### config.mk
export PLATFORM = ihp-sg13g2
export DESIGN_NAME = pipelined_rca
export DESIGN_NICKNAME = d
export VERILOG_FILES = /design/src/rtl/pipelined_rca.sv
export SDC_FILE = /design/constraint.sdc
export NUM_CORES = 1
export LEC_CHECK = 0
export BUFFER_PORTS_ARGS = -buffer_cell sg13g2_buf_2
export CORE_MARGIN = 25
export CORE_UTILIZATION = 57
export DETAILED_ROUTE_END_ITERATION = 8
export GPL_TIMING_DRIVEN = 0
export PLACE_DENSITY = 0.81
export SYNTH_ARGS = -nofsm -noshare
export SYNTH_HDL_FRONTEND = slang
export SYNTH_SLANG_ARGS = --single-unit
### constraint.sdc
create_clock -name clk -period 1.84 [get_ports clk]
set_input_delay 0.368 -clock clk [delete_from_list [all_inputs] [get_ports clk]]
set_output_delay 0.368 -clock clk [all_outputs]
set_load 0.05 [all_outputs]
### src/rtl/pipelined_rca.sv
// Pipelined ripple-carry adder/subtractor: WIDTH bits split into STAGES chunks of CW bits.
// Each stage ripples one chunk and forwards its carry, the finished sum chunks and the pending operand chunks.
module pipelined_rca #(
    parameter int WIDTH  = 16,
    parameter int STAGES = 4
) (
    input  logic             clk,
    input  logic             rst_n,
    input  logic             en,
    input  logic             in_valid,
    input  logic [WIDTH-1:0] a,
    input  logic [WIDTH-1:0] b,
    input  logic             c_in,
    input  logic             sub,
    output logic [WIDTH-1:0] s,
    output logic             c_out,
    output logic             ovf,
    output logic             out_valid
);
    localparam int CW = WIDTH / STAGES;

    logic [WIDTH-1:0] b_eff;
    logic             cin_eff;

    // inputs of the last stage, which feeds the output registers directly
    logic [CW-1:0]    f_a;
    logic [CW-1:0]    f_b;
    logic             f_c;
    logic             f_v;
    logic [CW:0]      f_r;
    logic [WIDTH-1:0] f_sum;
    logic             f_c_msb;

    // subtract is a + ~b + 1, so c_in is forced high and ignored
    assign b_eff   = sub ? ~b : b;
    assign cin_eff = sub | c_in;

    if (STAGES == 1) begin : g_single
        assign f_a   = a;
        assign f_b   = b_eff;
        assign f_c   = cin_eff;
        assign f_v   = in_valid;
        assign f_sum = f_r[CW-1:0];
    end else begin : g_pipe
        for (genvar k = 0; k < STAGES - 1; k++) begin : g_stage
            localparam int RW = WIDTH - k * CW;

            logic [RW-1:0]        i_a;
            logic [RW-1:0]        i_b;
            logic                 i_c;
            logic                 i_v;
            logic [CW:0]          r;
            logic [RW-CW-1:0]     q_a;
            logic [RW-CW-1:0]     q_b;
            logic [(k+1)*CW-1:0]  q_s;
            logic                 q_c;
            logic                 q_v;

            if (k == 0) begin : g_in
                assign i_a = a;
                assign i_b = b_eff;
                assign i_c = cin_eff;
                assign i_v = in_valid;
            end else begin : g_in
                assign i_a = g_stage[k-1].q_a;
                assign i_b = g_stage[k-1].q_b;
                assign i_c = g_stage[k-1].q_c;
                assign i_v = g_stage[k-1].q_v;
            end

            assign r = {1'b0, i_a[CW-1:0]} + {1'b0, i_b[CW-1:0]} + {{CW{1'b0}}, i_c};

            always_ff @(posedge clk) begin
                if (!rst_n) begin
                    q_v <= 1'b0;
                end else if (en) begin
                    q_v <= i_v;
                    q_c <= r[CW];
                    q_a <= i_a[RW-1:CW];
                    q_b <= i_b[RW-1:CW];
                end
            end

            // finished sum chunks accumulate from the bottom up
            if (k == 0) begin : g_sum
                always_ff @(posedge clk) begin
                    if (rst_n && en) begin
                        q_s <= r[CW-1:0];
                    end
                end
            end else begin : g_sum
                always_ff @(posedge clk) begin
                    if (rst_n && en) begin
                        q_s <= {r[CW-1:0], g_stage[k-1].q_s};
                    end
                end
            end
        end

        assign f_a   = g_stage[STAGES-2].q_a;
        assign f_b   = g_stage[STAGES-2].q_b;
        assign f_c   = g_stage[STAGES-2].q_c;
        assign f_v   = g_stage[STAGES-2].q_v;
        assign f_sum = {f_r[CW-1:0], g_stage[STAGES-2].q_s};
    end

    assign f_r = {1'b0, f_a} + {1'b0, f_b} + {{CW{1'b0}}, f_c};

    // carry into the MSB recovered from the MSB sum bit: c = s ^ a ^ b
    assign f_c_msb = f_a[CW-1] ^ f_b[CW-1] ^ f_r[CW-1];

    always_ff @(posedge clk) begin
        if (!rst_n) begin
            s         <= '0;
            c_out     <= 1'b0;
            ovf       <= 1'b0;
            out_valid <= 1'b0;
        end else if (en) begin
            out_valid <= f_v;
            if (f_v) begin
                s     <= f_sum;
                c_out <= f_r[CW];
                ovf   <= f_c_msb ^ f_r[CW];
            end
        end
    end

endmodule

==> run_results.csv, run 1 <==
group,metric,value,unit
timing,skew,0.00202,ns
place,port_buffers,55,
clocking,postCtsSetupBuffers,0,
worst_setup_path,end_kind,"register",
floorplan,coreArea,13800,um2
pwr,leakage,304,nW
routing,dr.pass1.iters,4,
yosys,ys_ff_latch,97,
place,hpwlAfterDp,10.5,mm
clocking,clockRootBuffer,"buf_4",
final_layout,multi_input_area,3100,um2
yosys,syn_avg_cell_area,19.9,um2
global_route,grt_pass1_wl,20.8,mm
worst_setup_path,cp_max_fo,8,
clocking,cts_tree,"done",
global_route,grt_pass1_vias,3223,
worst_setup_path,crit_type,"input pin to register",
run_status,status,"complete, but fails checks",
routing,drt_iter0_drc,157,
global_route,grt_overflow,0,
final_layout,syn_to_final_growth,22.6,%
yosys,ys_types,23,
timing,fin_crit_sh,0.820,
yosys,syn_inst,405,
clocking,ctsResizeCount,0,
clocking,cts_hold_buf,0,
routing,drcViolationCount,0,
clocking,clock-sinks,97,
floorplan,die_area,28600,um2
global_route,antenna_found_initial,0,
global_route,metal2_usage,0.173,
clocking,cts.clk_slew.worst_paths,0.04,ns
global_route,grt_max_degree,17,
timing,tightest_slew,0.376,ns
timing,rsz0062_at_grt,"no",
flow_run,drv_cap,0,
run_status,violations,"fanout limit",
final_layout,fillers,627,
floorplan,n_tap_cell,0,
place,place_congestion,0.494,
final_layout,drive_gt1_frac,0.120,
worst_setup_path,critPathLaunchType,"input pin",
final_layout,num_antenna_cells,0,
routing,viasPerCell,5.00,
timing,fmax,663,MHz
timing,fin_setup_tns,0,ns
global_route,grt_use_metal3,0.0951,
routing,wl,12.9,mm
clocking,cts_inserted_buffers,17,
floorplan,rows,31,
final_layout,nets,634,
place,post-place-ws,0.00273,ns
worst_setup_path,worst_ep_arrival_time,1.73,ns
timing,setup-violations-final,0,
routing,wl_per_cell,21.3,um
clocking,cts_max_path_buffers,2,
timing,drv_fanout,1,
floorplan,die_w,169,um
pwr,ir_drop,5.50,mV
timing,period_needed,1.51,ns
clocking,clock_latency,0.34,ns
yosys,synth_area,8070,um2
worst_hold_path,min_path_type,"input pin to register",
timing,slew_headroom,0.850,
timing,postLayoutSetupSlackWorst,0.331,ns
timing,hold_viol_final,0,
global_route,grt_use_total,0.0649,
timing,slew_viol_final,0,
global_route,gr-usage-metal4,0,
yosys,synth_warnings,1,
clocking,h-tree-depth,4,
routing,vias,3043,
routing,ant_nets,0,
floorplan,fp.dieH,169,um
yosys,ys_seq_area_frac,0.589,
pwr,powerDensity,552,nW/um2
floorplan,io_pins,57,
floorplan,initial_core_util,0.583,
worst_setup_path,required,2.06,ns
final_layout,layout.area.seq,4750,um2
global_route,top_usage_layer,"Metal2",
==> power by group <==
part,internal [mW],switching (mW)
clock,0.681,0.516
combinational,0.372,0.307
sequential,3.40,0.193
total,4.45,1.02
==> final timing paths <==
| path | end | slack, ns | depth (start not counted) | from |
|---|---|---|---|---|
| setup / recovery | g_pipe.g_stage[1].q_b[4] | 0.33 | 9 | en |
| hold / removal | g_pipe.g_stage[0].q_a[2] | 0.20 | 3 | a[6] |
| setup reg to reg | s[10] | 0.67 | 7 | f_v |
| hold reg to reg | g_pipe.g_stage[0].q_b[11] | 0.28 | 2 | g_pipe.g_stage[0].q_b[11] |
==> cells in the mapped netlist, drive strengths merged <==
master,number,area [um2]
nor2b,1,9.07
nand2,66,479
nor3,8,72.6
and3,2,25.4
nand3,1,9.07
buf,19,176
mux2,46,835
dfrbpq,97,4750
a22oi,1,10.8
inv,7,38.1
o21ai,41,372
and2,9,81.6
nand4,2,21.8
a221oi,3,43.5
nor2,17,123
a21o,5,63.5
xnor2,32,464
tiehi,1,7.26
or2,2,18.1
nand2b,7,63.5
xor2,11,160
a21oi,27,245
==> worst max-delay path, stage by stage <==
cell and delay [ns]:
buf_2 0.06, buf_1 0.08, buf_1 0.17, and2_1 0.14
buf_1 0.09, buf_1 0.18, buf_1 0.16, buf_1 0.27
mux2_1 0.22
==> cell usage in the layout, fill, tap and decap left out, types with 9 or more instances in the layout <==
cell and n:
a21oi_1 27, mux2_1 46, and2_1 9, buf_1 39, o21ai_1 41, xnor2_1 32, dfrbpq_1 97, buf_2 55
tiehi 97, nor2_1 17, xor2_1 11, inv_1 22, nand2_1 66, buf_8 16
==> area by class of cell <==
type	instances	area share
Buffer	19	0.0178
Clock buffer	17	0.0396
Clock inverter	15	0.00825
Inverter	7	0.00385
Multi-Input combinational cell	281	0.313
Sequential cell	97	0.480
Tie cell	97	0.0712
Timing Repair Buffer	76	0.0658
==> logic make-up (layout without fill, tap and decap cells) <==
kind of cell / count (synthesis) / count (layout) / synth area share
AND/OR/NAND/NOR: 115 / 115 / 0.112
XOR/XNOR: 43 / 43 / 0.0773
AO/OA/AOI/OAI: 77 / 77 / 0.0910
flip-flops: 97 / 97 / 0.589
buffers and inverters: 26 / 134 / 0.0265
multiplexers: 46 / 46 / 0.103
other: 1 / 97 / 0.000899
==> flip-flops by register name, indices dropped and copies added, names as in the netlist <==
name and count:
c_out 1, f_a 4, f_b 4, f_c 1
f_v 1, g_pipe.g_stage.q_a 20, g_pipe.g_stage.q_b 20, g_pipe.g_stage.q_c 2
g_pipe.g_stage.q_s 24, g_pipe.g_stage.q_v 2, out_valid 1, ovf 1
s 16
==> metrics by stage <==
stage               power [mW]  area [um2]  utilization  instances  hold WS (ns)
CTS                       5.49        9890        0.715        609         0.183
detailed placement        4.30        9420        0.681        577         0.276
global route              5.69        9890        0.715        609         0.168
global placement          4.24        9270        0.670        556         0.272
floorplan                 4.10        8770            -        501         0.262
finish                    5.47        9890        0.715        609         0.201
==> routing by layer <==
layer,part of all wire,wire length (um)
Metal5,0,0
Metal4,0.017,221
Metal2,0.58,7470
Metal3,0.41,5260
No activity file was read; power rests on OpenSTA's default activity.
==> inputs of run 2 (changes only) <==
Clock period 1.84 ns to 1.4 ns, I/O delays scaled along.
==> run_results.csv, run 2 (synthesized netlist as in run 1, its figures left out) <==
group,metric,value,unit
floorplan,rows,31,
timing,slew_viol_final,0,
timing,drv_fanout,1,
global_route,grt_pass1_wl,20.8,mm
worst_setup_path,path_delay_family,"buffers and inverters",
clocking,clock_latency,0.34,ns
routing,vias,3055,
final_layout,reg_top3,"g_pipe.g_stage.q_s x24, g_pipe.g_stage.q_a x20, g_pipe.g_stage.q_b x20",
final_layout,largest_reg_flops,24,
timing,skew,0.00197,ns
routing,ant_nets,0,
routing,dr.pass1.iters,4,
run_status,status,"complete, but fails checks",
timing,rsz0062_at_grt,"no",
routing,drt_iter0_drc,149,
clocking,cts_max_path_buffers,2,
clocking,cts.clk_slew.worst_paths,0.04,ns
floorplan,die_area,28600,um2
floorplan,die_w,169,um
final_layout,fillers,625,
floorplan,n_tap_cell,0,
run_status,violations,"fanout limit",
clocking,cts_inserted_buffers,17,
pwr,ir_drop,7.23,mV
final_layout,final_cell_mix,"dfrbpq_1 (97), tiehi (97), nand2_1 (66), buf_2 (60), mux2_1 (46)",
timing,fin_crit_sh,0.943,
worst_hold_path,min_path_type,"input pin to register",
timing,period_needed,1.32,ns
routing,drcViolationCount,0,
worst_setup_path,worstPathCellList,"buf_2 > buf_1 > buf_1 > and2_1 > buf_1 > buf_1 > buf_1 > buf_2 > mux2_1",
global_route,grt_pass1_vias,3223,
final_layout,regMostFlops,"g_pipe.g_stage.q_s",
worst_setup_path,critPathMaxStageDelay,0.19,ns
timing,postLayoutSetupSlackWorst,0.0794,ns
timing,tightest_slew,0.295,ns
place,port_buffers,55,
place,hpwlAfterDp,10.5,mm
clocking,clockRootBuffer,"buf_4",
flow_run,drv_cap,0,
worst_setup_path,worst_ep_arrival_time,1.54,ns
worst_setup_path,crit_buf_inv,7,
global_route,grt_use_total,0.0649,
final_layout,syn_to_final_growth,22.9,%
timing,hold_viol_final,0,
pwr,powerDensity,725,nW/um2
global_route,antenna_found_initial,0,
timing,fmax,757,MHz
routing,viasPerCell,5.00,
final_layout,drive_gt1_frac,0.128,
timing,setup-violations-final,0,
place,post-place-ws,-0.349,ns
worst_setup_path,crit_type,"input pin to register",
worst_setup_path,critPathLaunchType,"input pin",
worst_setup_path,critPathSlowestCell,"buf_2",
pwr,leakage,303,nW
clocking,clock-sinks,97,
worst_setup_path,cp_max_fo,8,
routing,wl,13.0,mm
worst_setup_path,cpMostUsedCell,"buf_1",
final_layout,num_antenna_cells,0,
floorplan,coreArea,13800,um2
clocking,h-tree-depth,4,
floorplan,initial_core_util,0.583,
clocking,cts_tree,"done",
final_layout,nets,636,
routing,wl_per_cell,21.3,um
timing,fin_setup_tns,0,ns
timing,slew_headroom,0.883,
place,place_congestion,0.494,
worst_setup_path,required,1.62,ns
global_route,grt_overflow,0,
floorplan,fp.dieH,169,um
floorplan,io_pins,57,
global_route,grt_max_degree,17,
worst_setup_path,end_kind,"register",
-- run 2: changes by cell type in the layout (fill, tap and decap cells not counted), sizes merged --
cell,before,now
buf,112,114
-- run 2: power by group --
group          internal (mW)  switching [mW]
combinational          0.492           0.405
clock                  0.895           0.681
sequential              4.46           0.253
total                   5.85            1.34
-- run 2: final cells by class --
cell class | instances | area, um2 | area share
Tie cell | 97 | 704 | 0.0710
Inverter | 7 | 38.1 | 0.00384
Timing Repair Buffer | 78 | 675 | 0.0681
Multi-Input combinational cell | 281 | 3100 | 0.312
Buffer | 19 | 176 | 0.0177
Clock inverter | 15 | 81.6 | 0.00823
Clock buffer | 17 | 392 | 0.0395
Sequential cell | 97 | 4750 | 0.479
-- run 2: path summary, 6_finish.rpt --
| path | startpoint | end | slack [ns] | cells past startpoint |
|---|---|---|---|---|
| worst min register to register | g_pipe.g_stage[0].q_b[11] | g_pipe.g_stage[0].q_b[11] | 0.28 | 2 |
| worst max-delay path | en | g_pipe.g_stage[1].q_b[4] | 0.08 | 9 |
| worst max register to register | f_v | s[10] | 0.23 | 7 |
| worst min-delay path | a[6] | g_pipe.g_stage[0].q_a[2] | 0.11 | 3 |
-- run 2: repair_timing --
item | in CTS | in global routing
hold buffers | 0 | 0
endpoints found under the setup margin | 2 | 20
setup buffers | 0 | 2
pin swaps | 0 | 1
resized for setup | 1 | 3
-- run 2: routing by layer --
| layer | vias up | wire length, um | track usage |
|---|---|---|---|
| Metal5 | - | 0 | 0 |
| Metal4 | 0 | 245 | 0 |
| Metal3 | 36 | 5270 | 0.0951 |
| Metal2 | 1277 | 7500 | 0.173 |
| Metal1 | 1742 | - | - |
-- run 2: tightest hold or removal path, delay by kind of cell --
kind	cells	cell delay, ns
buffers and inverters	1	0.06
AO/OA/AOI/OAI	1	0.04
AND/OR/NAND/NOR	1	0.03
-- run 2: metrics by stage --
step                      utilization  cells  hold slack (ns)  power (mW)  area (um2)
after floorplan                     -    501            0.262        5.39        8770
after global routing            0.717    611           0.0799        7.49        9920
final                           0.717    611            0.113        7.19        9920
after CTS                       0.715    609           0.0952        7.22        9890
after detailed placement        0.681    577            0.276        5.65        9420
after global placement          0.670    556            0.272        5.57        9270
